<file path="src/rtl/wb_arbiter.sv">
// Writeback arbiter: merges ALU, LSU and MDU results onto the single register-file
// write port and keeps a scoreboard of registers awaiting long-latency results.
module wb_arbiter #(
    parameter int XLEN = 32,
    parameter int NREG = 32,
    localparam int RW  = $clog2(NREG)
) (
    input  logic            clk,
    input  logic            rst_n,
    input  logic            pipe_valid,
    input  logic [RW-1:0]   pipe_rd,
    input  logic [XLEN-1:0] pipe_data,
    input  logic            lsu_valid,
    output logic            lsu_ready,
    input  logic [RW-1:0]   lsu_rd,
    input  logic [XLEN-1:0] lsu_data,
    input  logic            mdu_valid,
    output logic            mdu_ready,
    input  logic [RW-1:0]   mdu_rd,
    input  logic [XLEN-1:0] mdu_data,
    input  logic            issue_valid,
    input  logic [RW-1:0]   issue_rd,
    output logic            wb_wen,
    output logic [RW-1:0]   wb_waddr,
    output logic [XLEN-1:0] wb_wdata,
    output logic [NREG-1:0] busy
);

    logic            rr_q, rr_d;
    logic            wb_wen_q, wb_wen_d;
    logic [RW-1:0]   wb_waddr_q, wb_waddr_d;
    logic [XLEN-1:0] wb_wdata_q, wb_wdata_d;
    logic [NREG-1:0] busy_q, busy_d;

    logic            contested;
    logic            lsu_win;
    logic            mdu_win;
    logic            any_win;
    logic [RW-1:0]   win_rd;
    logic [XLEN-1:0] win_data;

    // Grant decision: pipe first, then a lone requester, then rr breaks the tie.
    always_comb begin
        contested = !pipe_valid && lsu_valid && mdu_valid;
        lsu_win   = !pipe_valid && lsu_valid && (!mdu_valid || !rr_q);
        mdu_win   = !pipe_valid && mdu_valid && (!lsu_valid || rr_q);
        any_win   = pipe_valid || lsu_win || mdu_win;
    end

    assign lsu_ready = lsu_win;
    assign mdu_ready = mdu_win;

    always_comb begin
        win_rd   = pipe_rd;
        win_data = pipe_data;
        if (lsu_win) begin
            win_rd   = lsu_rd;
            win_data = lsu_data;
        end else if (mdu_win) begin
            win_rd   = mdu_rd;
            win_data = mdu_data;
        end

        // After a contested grant the pointer prefers the unit that just lost.
        rr_d = rr_q;
        if (contested) begin
            rr_d = lsu_win;
        end

        wb_wen_d   = any_win && (win_rd != '0);
        wb_waddr_d = wb_waddr_q;
        wb_wdata_d = wb_wdata_q;
        if (any_win) begin
            wb_waddr_d = win_rd;
            wb_wdata_d = win_data;
        end

        // Clear before set so a same-register issue supersedes the retiring result.
        busy_d = busy_q;
        if (lsu_win) begin
            busy_d[lsu_rd] = 1'b0;
        end
        if (mdu_win) begin
            busy_d[mdu_rd] = 1'b0;
        end
        if (issue_valid && (issue_rd != '0)) begin
            busy_d[issue_rd] = 1'b1;
        end
        busy_d[0] = 1'b0;
    end

    always_ff @(posedge clk or negedge rst_n) begin
        if (!rst_n) begin
            rr_q       <= 1'b0;
            wb_wen_q   <= 1'b0;
            wb_waddr_q <= '0;
            wb_wdata_q <= '0;
            busy_q     <= '0;
        end else begin
            rr_q       <= rr_d;
            wb_wen_q   <= wb_wen_d;
            wb_waddr_q <= wb_waddr_d;
            wb_wdata_q <= wb_wdata_d;
            busy_q     <= busy_d;
        end
    end

    assign wb_wen   = wb_wen_q;
    assign wb_waddr = wb_waddr_q;
    assign wb_wdata = wb_wdata_q;
    assign busy     = busy_q;

endmodule

</file>
<file path="config.mk">
export PLATFORM = ihp-sg13g2
export DESIGN_NAME = wb_arbiter
export DESIGN_NICKNAME = d
export VERILOG_FILES = /design/src/rtl/wb_arbiter.sv
export SDC_FILE = /design/constraint.sdc
export NUM_CORES = 1
export LEC_CHECK = 0
export BUFFER_PORTS_ARGS = -buffer_cell sg13g2_buf_4
export CAP_MARGIN = 5
export CORE_MARGIN = 30
export CORE_UTILIZATION = 45
export DETAILED_ROUTE_END_ITERATION = 10
export PLACE_DENSITY = 0.75
export SLEW_MARGIN = 20
export SYNTH_ARGS = -nofsm -noshare
export SYNTH_HDL_FRONTEND = slang
export SYNTH_SLANG_ARGS = --single-unit
</file>
<file path="constraint.sdc">
create_clock -name clk -period 1.4 [get_ports clk]
set_input_delay 0.14 -clock clk [delete_from_list [all_inputs] [get_ports clk]]
set_output_delay 0.14 -clock clk [all_outputs]
set_load 0.03 [all_outputs]
</file>
== After elaboration in Yosys (flattened, before gate mapping) ==
Index checks and enable logic that the tools add are counted.
W data, S select, Z words.

* Flip-flop bits (word level): 70
* Input bits: 122

* Magnitude comparators: 6
* Mux-type cells: 13
* Bitwise gates (word level): 5
* Reduce and logical (&&, ||, !) cells: 20

{| class="wikitable"
|+ Operators with widths
! cell !! count
|-
| $mux W32 || 5
|-
| $and A32 B32 Y32 || 2
|-
| $not A32 Y32 || 2
|-
| $or A32 B32 Y32 || 1
|-
| $lt A5 B6 Y1 const B || 3
|-
| $demux W1 S5 || 3
|-
| $ge A5 B1 Y1 const B || 3
|-
| $logic_and A1 B1 Y1 || 10
|-
| $mux W5 || 2
|-
| $reduce_bool A5 Y1 || 2
|-
| $logic_not A1 Y1 || 4
|-
| $logic_or A1 B1 Y1 || 4
|-
| $mux W1 || 3
|}

== Longest topological paths before layout ==
Gate-level depths: netlist of the first run.

* Depth after elaboration: 11
* Gate-level depth with buffers: 9
* Mapped depth without buffers: 6

== Least setup slack after synthesis of the first run ==
No wires, ideal clock.

* Path kind: input to register
* From: in pipe_valid
* To: reg wb_wen_q (netlist: wb_wen)
* Library setup time: 0.128 ns
* Data arrival time: 1.011 ns
* Required time: 1.272 ns
* Setup slack: 0.261 ns
* Stages on the path: 9
* Buffers on the path: 4
* Path through: buf_16 -> nand2b_2 -> buf_8 -> nor2_2 -> buf_8 -> buf_16 -> mux2_1 -> a221oi_1 -> a21oi_1

* Word-level cells in the longest chain between the ends: 7
* Elaborated cells on any way between the ends: 11

{| class="wikitable"
|+ RTL lines
! element !! line !! text
|-
| start, declared || 10 || <nowiki>input logic pipe_valid,</nowiki>
|-
| $logic_not A1 Y1 * || 46 || <nowiki>mdu_win = !pipe_valid && mdu_valid && (!lsu_valid || rr_q);</nowiki>
|-
| $logic_and A1 B1 Y1 * (2 in a row) || 46 ||
|-
| via mdu_ready || 18 || <nowiki>output logic mdu_ready,</nowiki>
|-
| $mux W5 || 59 || <nowiki>end else if (mdu_win) begin</nowiki>
|-
| $mux W5 || 56 || <nowiki>if (lsu_win) begin</nowiki>
|-
| $reduce_bool A5 Y1 || 70 || <nowiki>wb_wen_d = any_win && (win_rd != '0);</nowiki>
|-
| $logic_and A1 B1 Y1 * || 70 ||
|-
| via wb_wen_d || 30 || <nowiki>logic wb_wen_q, wb_wen_d;</nowiki>
|-
| end signal, assigned || 101 || <nowiki>wb_wen_q <= wb_wen_d;</nowiki>
|-
| end, declared || 30 ||
|}

The timed path passes the listed nets; every way through them passes the cells marked *.
A chain may end at the register's enable or synchronous reset.

== Worst setup path in the final report of the first run ==
* From: reg rr_q
* To: reg wb_wdata_q[24] (netlist: wb_wdata[24])

* Word-level cells in the longest chain between the ends: 5
* Elaborated cells on any way between the ends: 9

{| class="wikitable"
|+ RTL lines
! element !! line !! text
|-
| start, declared || 29 || <nowiki>logic rr_q, rr_d;</nowiki>
|-
| start signal, assigned || 100 || <nowiki>rr_q <= rr_d;</nowiki>
|-
| $logic_not A1 Y1 || 45 || <nowiki>lsu_win = !pipe_valid && lsu_valid && (!mdu_valid || !rr_q);</nowiki>
|-
| $logic_or A1 B1 Y1 || 45 ||
|-
| $logic_and A1 B1 Y1 || 45 ||
|-
| $logic_or A1 B1 Y1 (2 in a row) || 47 || <nowiki>any_win = pipe_valid || lsu_win || mdu_win;</nowiki>
|-
| end signal, assigned || 103 || <nowiki>wb_wdata_q <= wb_wdata_d;</nowiki>
|-
| end, declared || 32 || <nowiki>logic [XLEN-1:0] wb_wdata_q, wb_wdata_d;</nowiki>
|}

Several ways; a longest one is shown, not always the timed one.

==> results.json, run 1 <==
{
  "min_path_cells": 3,
  "leakagePower_nw": 470.8,
  "max-vdd-ir-drop_mv": 15.48,
  "max_freq_mhz": 775.3,
  "drv_fanout": 1,
  "ys_types": 32,
  "ys_warn_count": 1,
  "first_pass_iters": 4,
  "port_buffers": 192,
  "overflow": 0,
  "diodes": 0,
  "worstMarginPinSlew_ps": 398.6,
  "root_buffer": "buf_4",
  "finalSetupViolCount": 0,
  "detail_route.wl_per_cell_microns": 35.24,
  "die_h_microns": 189.1,
  "wl_metal4_microns": 512,
  "slew_headroom": 0.8410,
  "yosys-top-cells-area": "dfrbpq_1 (46%), mux2_1 (24%), a22oi_1 (4.5%)",
  "postRouteAntennaNets": 0,
  "hp-start": "lsu_valid",
  "hold_viol": 0,
  "fin_crit_sh": 0.9213,
  "syn_to_final_growth_pct": 42.10,
  "fp-row-count": 34,
  "cts_tree": "done",
  "cp_num_buf_inv": 2,
  "required_ps": 1620,
  "dieWidth_microns": 189.1,
  "violations": "fanout limit",
  "drt_iter0_drc": 140,
  "hold_end": "rr_q$_DFFE_PN0P_",
  "avgSynthCellArea_sq_um": 19.63,
  "startpoint_type": "flip-flop",
  "fin_crit_ps": 1290,
  "maxCapViolCount": 0,
  "synthCells": 382,
  "grt_pass1_vias": 3917,
  "reg2regPathDepth": 6,
  "r2r_start": "rr_q$_DFFE_PN0P_",
  "ys.flop_type": "dfrbpq_1",
  "synth.top_cells.by_count": "mux2_1 (100), dfrbpq_1 (70), o21ai_1 (37), nand2_1 (35), a22oi_1 (31)",
  "wl_metal3_mm": 10.50,
  "finalSetupTns_ps": 0,
  "end_kind": "flip-flop",
  "yosysTopAreaCellShare": 0.4574,
  "rsz0062_at_grt": "no",
  "h-tree-depth": 4,
  "clk_latency_ps": 330,
  "vias": 3780,
  "nets": 731,
  "syn_area_sq_um": 7499,
  "crit_family": "buffers and inverters",
  "synth_top_cell_by_area": "dfrbpq_1",
  "track_usage": 0.08008,
  "core_area_sq_um": 16530,
  "clkSinkCount": 70,
  "crit_arrival_ps": 1510,
  "rrSetupSlack_ps": 110,
  "worstPathMaxFanout": 8,
  "grt_max_degree": 17,
  "vias_per_cell": 6.126,
  "tap-cell-count": 0,
  "synth-seq-cells": 70,
  "yosys.cell_count.top_type": "mux2_1",
  "io_pins": 194,
  "gp_congestion": 0.6172,
  "drc_errors": 0,
  "antenna_found_initial": 0,
  "synthesis.nets": 504,
  "slowest_delay_ps": 230,
  "rr_endpoint": "wb_wdata[24]$_DFFE_PN0P_",
  "drive_gt1_frac": 0.3906,
  "hold_path_class": "in2reg",
  "drt_wl_total_mm": 21.75,
  "cts_buffers": 17,
  "fin_util": 0.6445,
  "critPathSlowestCell": "dfrbpq_1",
  "initial_core_util": 0.4536,
  "grt_pass1_wl_mm": 30.93,
  "worstPathCellList": "and2_1 > or2_1 > buf_2 > buf_2 > mux2_1 > mux2_1",
  "slew_violations": 0,
  "detailed_place_hpwl_mm": 18.78,
  "critPathKind": "reg2reg",
  "die_area_sq_um": 35760,
  "wl_metal2_mm": 10.70,
  "outcome": "finished with violations",
  "powerDensity_nw_per_um2": 634.8,
  "ctsLongestPathBuffers": 2,
  "yosysSeqAreaShare": 0.4574,
  "fin_skew_ps": 10.24,
  "cts.clk_slew.worst_paths_ps": 30
}
worst max-delay path by stage:
stage	to	depth (start not counted)	slack [ps]	start
after floorplan	wb_wen$_DFF_PN0_	9	260	pipe_valid
after global placement	wb_wdata[23]$_DFFE_PN0P_	8	90	pipe_valid
after detailed placement	wb_wdata[24]$_DFFE_PN0P_	8	40	pipe_valid
after CTS	mdu_ready	5	20	rr_q$_DFFE_PN0P_
after global routing	wb_wdata[24]$_DFFE_PN0P_	6	30	rr_q$_DFFE_PN0P_
final	wb_wdata[24]$_DFFE_PN0P_	6	110	rr_q$_DFFE_PN0P_
per-stage QoR:
step / setup slack, ps / cells / power (W) / hold slack [ps] / cell area (sq um)
2_1_floorplan: 261.4 / 382 / 0.004446 / 237.0 / 7499
3_3_place_gp: 94.30 / 588 / 0.005326 / 277.0 / 10180
3_5_place_dp: 39.20 / 588 / 0.005361 / 279.5 / 10180
4_1_cts: 18.09 / 615 / 0.006818 / 9.341 / 10630
5_1_grt: 32.73 / 617 / 0.007035 / 17.47 / 10660
6_report: 110.2 / 617 / 0.006765 / 22.64 / 10660
kinds of logic after synthesis:
family / share of synthesized area
other cells: 0.0009680
simple gates: 0.1222
flops: 0.4574
mux: 0.2420
compound gates: 0.1049
xor+xnor: 0.001936
buf+inv: 0.07066
report_power, final:
part / internal [W] / switching [W] / total (W)
Clock: 0.000881 / 0.000555 / 0.00144
Combinational: 0.000952 / 0.000966 / 0.00192
Sequential: 0.00324 / 0.000167 / 0.00341
Total: 0.00508 / 0.00169 / 0.00676
tightest hold or removal path, delay by kind of cell:
family	cells	cell delay, ps
xor gates and xnor gates	1	60
buffers and inverters	1	70
and+or+nand+nor	1	50
per-layer routing:
| layer | vias up | GRT usage | part of all wire |
|---|---|---|---|
| Metal5 | - | 0 | 0.0013 |
| Metal4 | 4 | 0 | 0.024 |
| Metal3 | 97 | 0.1346 | 0.48 |
| Metal2 | 1763 | 0.1916 | 0.49 |
| Metal1 | 1916 | - | - |
timing repair:
action                     CTS  global route
setup endpoints to repair    1             1
hold endpoints to repair     0             1
setup buffers                0             1
hold buffers                 0             1
resized for setup            1             1
sequential cells by signal, indices dropped and copies added, names as in the netlist:
name and flops:
wb_waddr 5, rr_q 1, wb_wdata 32, wb_wen 1, busy 31
cells in the final DEF (no fill, tap or decap), types with 2 or more instances in the layout:
master,instances
buf_1,24
nand2b_1,6
nor3_1,18
nand3_1,6
inv_1,19
nor2b_1,4
buf_8,17
buf_2,11
a21oi_1,2
a221oi_1,4
a21o_1,3
nand3b_1,2
nand2_1,35
nor4_2,8
o21ai_1,37
dfrbpq_1,70
a22oi_1,31
mux2_1,100
buf_4,197
inv_2,3
or2_1,5
nor2_1,5
area by class of cell:
| class | count | area (sq um) |
|---|---|---|
| fill | 775 | 5877 |
| clock inverter | 10 | 54.43 |
| timing repair buffer | 233 | 3159 |
| multi-input combinational | 273 | 3533 |
| tie | 1 | 7.258 |
| inverter | 13 | 81.65 |
| clock buffer | 17 | 391.9 |
| sequential | 70 | 3429 |
(Power assumes the default switching activity.)
==> run 2, diff against run 1 <==
SETUP_SLACK_MARGIN = 0.2   (was unset)
==> results.json, run 2 (synthesized netlist as in run 1, its figures left out) <==
{
  "outcome": "finished with violations",
  "violations": "fanout limit",
  "drt_iter0_drc": 161,
  "dieWidth_microns": 189.1,
  "layout_commonest_cell": "buf_4",
  "clk_latency_ps": 330,
  "fin_util": 0.6532,
  "slowest_delay_ps": 210,
  "critPathKind": "reg2out",
  "cts_buffers": 17,
  "drv_fanout": 1,
  "critPathSlowestCell": "dfrbpq_2",
  "rsz0062_at_grt": "yes",
  "slew_violations": 0,
  "wl_metal2_mm": 10.80,
  "clkSinkCount": 70,
  "finalSetupViolCount": 0,
  "max-vdd-ir-drop_mv": 15.94,
  "worstMarginPinSlew_ps": 306.6,
  "diodes": 0,
  "finalSetupTns_ps": 0,
  "vias": 3817,
  "overflow": 0,
  "wl_metal3_mm": 10.61,
  "drc_errors": 0,
  "use_metal3": 0.1347,
  "drt_wl_total_mm": 21.94,
  "power_w": 0.006795,
  "maxCapViolCount": 0,
  "wl_metal4_microns": 522,
  "hold_viol": 0,
  "crit_arrival_ps": 1020,
  "required_ps": 1260,
  "grt_max_degree": 17,
  "cts_tree": "done",
  "startpoint_type": "flip-flop",
  "max_freq_mhz": 858.4,
  "root_buffer": "buf_4",
  "cp_common_cell": "buf_4",
  "port_buffers": 192,
  "core_area_sq_um": 16530,
  "hold_path_class": "in2reg",
  "vias_per_cell": 6.137,
  "cts.clk_slew.worst_paths_ps": 30,
  "first_pass_iters": 4,
  "die_area_sq_um": 35760,
  "drive_gt1_frac": 0.3987,
  "grt_pass1_vias": 3923,
  "fin_crit_sh": 0.8321,
  "detail_route.wl_per_cell_microns": 35.27,
  "ctsLongestPathBuffers": 2,
  "gp_congestion": 0.6172,
  "die_h_microns": 189.1,
  "slew_headroom": 0.8777,
  "largest_register_ffs": 32,
  "antenna_found_initial": 0,
  "worstPathCellList": "nor2b_2 > nor2_2 > buf_4 > buf_8 > buf_4",
  "postRouteAntennaNets": 0,
  "gr-usage-metal2": 0.1914,
  "end_kind": "output port",
  "io_pins": 194,
  "h-tree-depth": 4,
  "use_metal4": 0,
  "detailed_place_hpwl_mm": 18.78,
  "grt_most_used_layer": "Metal2",
  "fin_skew_ps": 10.58,
  "final_cell_mix": "buf_4 (201), mux2_1 (100), dfrbpq_1 (69), o21ai_1 (37), nand2_1 (35)",
  "fin_crit_ps": 1165,
  "nets": 736,
  "tap-cell-count": 0,
  "track_usage": 0.08008,
  "syn_to_final_growth_pct": 44.01,
  "grt_pass1_wl_mm": 30.95,
  "initial_core_util": 0.4536,
  "powerDensity_nw_per_um2": 629.2,
  "fp-row-count": 34,
  "rrSetupSlack_ps": 260,
  "worstPathMaxFanout": 8,
  "leakagePower_nw": 465.4
}
## run 2: cell types whose count changed in the layout (fill, tap and decap cells not counted)
cell	delta
or2_1	-1
dfrbpq_2	+1
or2_2	+1
buf_2	-4
buf_4	+4
dfrbpq_1	-1
buf_8	+5
## run 2: power by group
group	internal, W	switching (W)
logic	0.000975	0.000970
clock network	0.000882	0.000557
registers	0.00325	0.000167
total	0.00510	0.00169
## run 2: routing by layer
metal | share of wire | up-vias
Metal4 | 0.024 | 0
Metal5 | 0 | -
Metal3 | 0.48 | 101
Metal1 | - | 1924
Metal2 | 0.49 | 1792
## run 2: stage by stage
| stage | hold slack (ps) | cells | instance area (sq um) | setup WS, ps |
|---|---|---|---|---|
| after floorplan | 237.0 | 382 | 7499 | 261.4 |
| after global placement | 277.0 | 588 | 10180 | 94.30 |
| after detailed placement | 279.5 | 588 | 10180 | 39.20 |
| after CTS | 9.808 | 619 | 10710 | 208.0 |
| after global routing | 17.48 | 622 | 10800 | 166.0 |
| final | 21.93 | 622 | 10800 | 235.1 |
## run 2: area by class of cell
type                       instances  area (sq um)
clock buffer                      17         391.9
multi-input combinational        273          3534
fill                             769          5734
timing repair buffer             238          3299
inverter                          13         81.65
tie                                1         7.258
clock inverter                    10         54.43
sequential                        70          3431
## run 2: final timing paths
path,start,endpoint,cells past startpoint
max in group asynchronous,rst_n,busy[8]$_DFF_PN0_,4
max reg2reg,rr_q$_DFFE_PN0P_,wb_wdata[3]$_DFFE_PN0P_,7
min reg2reg,busy[9]$_DFF_PN0_,busy[9]$_DFF_PN0_,2
min,lsu_valid,rr_q$_DFFE_PN0P_,3
min in group asynchronous,rst_n,wb_wdata[26]$_DFFE_PN0P_,2
max,rr_q$_DFFE_PN0P_,mdu_ready,5
## run 2: worst max-delay path, delay by kind of cell, from the launching register on
family                 cells  cell delay [ps]
buffers and inverters      3              360
DFF                        1              210
and+or+nand+nor            2              110
## run 2: repair_timing
| item | 4_1_cts | 5_1_grt |
|---|---|---|
| hold endpoints to repair | 0 | 1 |
| hold buffers | 0 | 1 |
| setup endpoints to repair | 41 | 31 |
| pin swaps | 2 | 3 |
| setup buffers | 4 | 2 |
| cloned | 0 | 0 |
| gates resized for setup | 7 | 5 |
==> run 3, diff against run 2 <==
PLACE_DENSITY = 0.78   (was 0.75)
clock period = 1.05 ns   (was 1.4 ns; I/O delays follow)
==> results.json, run 3 (synthesized netlist as in run 1, its figures left out) <==
{
  "core_area_sq_um": 16530,
  "gp_congestion": 0.6217,
  "port_buffers": 192,
  "detailed_place_hpwl_mm": 19.75,
  "fin_crit_ps": 1091,
  "ctsLongestPathBuffers": 2,
  "drc_errors": 0,
  "slew_violations": 0,
  "grt_max_degree": 17,
  "worstPathCellList": "and2_1 > or2_1 > buf_8 > buf_16 > nand3_1 > a221oi_1 > a21oi_1",
  "die_h_microns": 189.1,
  "postRouteAntennaNets": 0,
  "dp.cells": 608,
  "holdWs_ps": 28.87,
  "cts_tree": "done",
  "max-vdd-ir-drop_mv": 5.776,
  "final_cell_mix": "buf_4 (194), mux2_1 (100), dfrbpq_1 (69), buf_8 (46), o21ai_1 (37)",
  "initial_core_util": 0.4536,
  "max_freq_mhz": 916.4,
  "vias_per_cell": 6.009,
  "worstMarginPinSlew_ps": 304.1,
  "die_area_sq_um": 35760,
  "drive_gt1_frac": 0.4253,
  "grt_pass1_wl_mm": 33.85,
  "vias": 3984,
  "outcome": "finished with violations",
  "diodes": 0,
  "tap-cell-count": 0,
  "h-tree-depth": 4,
  "first_pass_iters": 4,
  "clk_latency_ps": 350,
  "drt_iter0_drc": 213,
  "drv_fanout": 1,
  "worstPathMaxFanout": 4,
  "fin_crit_sh": 1.039,
  "maxCapViolCount": 0,
  "crit_arrival_ps": 1310,
  "fp-row-count": 34,
  "detail_route.wl_per_cell_microns": 36.10,
  "nets": 772,
  "cts.clk_slew.worst_paths_ps": 40,
  "io_pins": 194,
  "largest_register_ffs": 32,
  "crit_path_start": "rr_q$_DFFE_PN0P_",
  "rrSetupSlack_ps": -40,
  "required_ps": 1260,
  "overflow": 0,
  "layout_commonest_cell": "buf_4",
  "critPathSlowestCell": "dfrbpq_2",
  "min_path_cells": 3,
  "fin_skew_ps": 9.236,
  "clkSinkCount": 70,
  "track_usage": 0.08762,
  "dieWidth_microns": 189.1,
  "cts_buffers": 17,
  "slowest_delay_ps": 210,
  "finalSetupViolCount": 31,
  "rr_endpoint": "wb_wen$_DFF_PN0_",
  "fin_cells": 663,
  "reg2regPathDepth": 7,
  "rsz0062_at_grt": "yes",
  "leakagePower_nw": 422.2,
  "drt_wl_total_mm": 23.93,
  "end_kind": "flip-flop",
  "powerDensity_nw_per_um2": 808.8,
  "grt_pass1_vias": 4151,
  "hold_path_class": "in2reg",
  "hold_end": "busy[24]$_DFF_PN0_",
  "root_buffer": "buf_4",
  "startpoint_type": "flip-flop",
  "violations": "fanout limit, setup timing",
  "antenna_found_initial": 0,
  "critPathKind": "reg2reg",
  "syn_to_final_growth_pct": 58.58,
  "hp-start": "issue_rd[3]",
  "r2r_start": "rr_q$_DFFE_PN0P_",
  "slew_headroom": 0.8787,
  "fin_ws_ps": -41.27,
  "hold_viol": 0
}
run 3: cell types whose count changed in the layout (fill, tap and decap cells not counted), sizes merged:
cell / change
dlygate4sd3: +5
buf: +36
run 3: cell type report:
class                           instances  area (sq um)
Clock buffer                           22         428.2
Inverter                               13         88.91
Sequential cell                        70          3431
Fill cell                             720          4641
Timing Repair Buffer                  274          4336
Tie cell                                1         7.258
Multi-Input combinational cell        273          3545
Clock inverter                         10         54.43
run 3: power breakdown:
| group | internal (W) | switching (W) |
|---|---|---|
| sequential | 0.00433 | 0.000239 |
| clock | 0.00123 | 0.000827 |
| combinational | 0.00162 | 0.00137 |
run 3: through the flow:
step	area (sq um)	TNS (ps)	total power [W]	setup WS (ps)	utilization
floorplan	7523	-911.9	0.005941	-38.52	-
global placement	10720	-528.5	0.007242	-62.39	0.6487
detailed placement	10730	-1014	0.007311	-69.19	0.6491
CTS	11700	-446.9	0.009591	-34.71	0.7074
global route	11890	-2973	0.009980	-90.74	0.7193
finish	11890	-454.4	0.009618	-41.27	0.7193
run 3: what timing repair did:
item / 4_1_cts / 5_1_grt
setup buffers: 13 / 4
setup endpoints to repair: 71 / 71
resized for setup: 29 / 11
endpoints found under the hold margin: 4 / 2
hold buffers: 3 / 3
cloned: 0 / 0
pin swaps: 33 / 8
run 3: layer usage:
layer	vias up	part of all wire	wire length, microns	GRT usage
Metal4	0	0.027	642	0.0002467
Metal5	-	0	0	0
Metal2	1877	0.51	12150	0.2092
Metal1	2002	-	-	-
Metal3	105	0.47	11140	0.1474
run 3: critical path: cells and delay by family, from the launching register on:
family | cells | cell delay [ps]
buffers and inverters | 2 | 170
AO/OA/AOI/OAI | 2 | 270
flip-flops | 1 | 210
AND/OR/NAND/NOR | 3 | 320
run 3: worst max-delay path by stage:
stage,endpoint,depth (start not counted)
final,wb_wen$_DFF_PN0_,7
after global routing,wb_wdata[4]$_DFFE_PN0P_,7
after CTS,mdu_ready,5
after detailed placement,wb_wen$_DFF_PN0_,9
after global placement,wb_wen$_DFF_PN0_,9
after floorplan,wb_wen$_DFF_PN0_,9
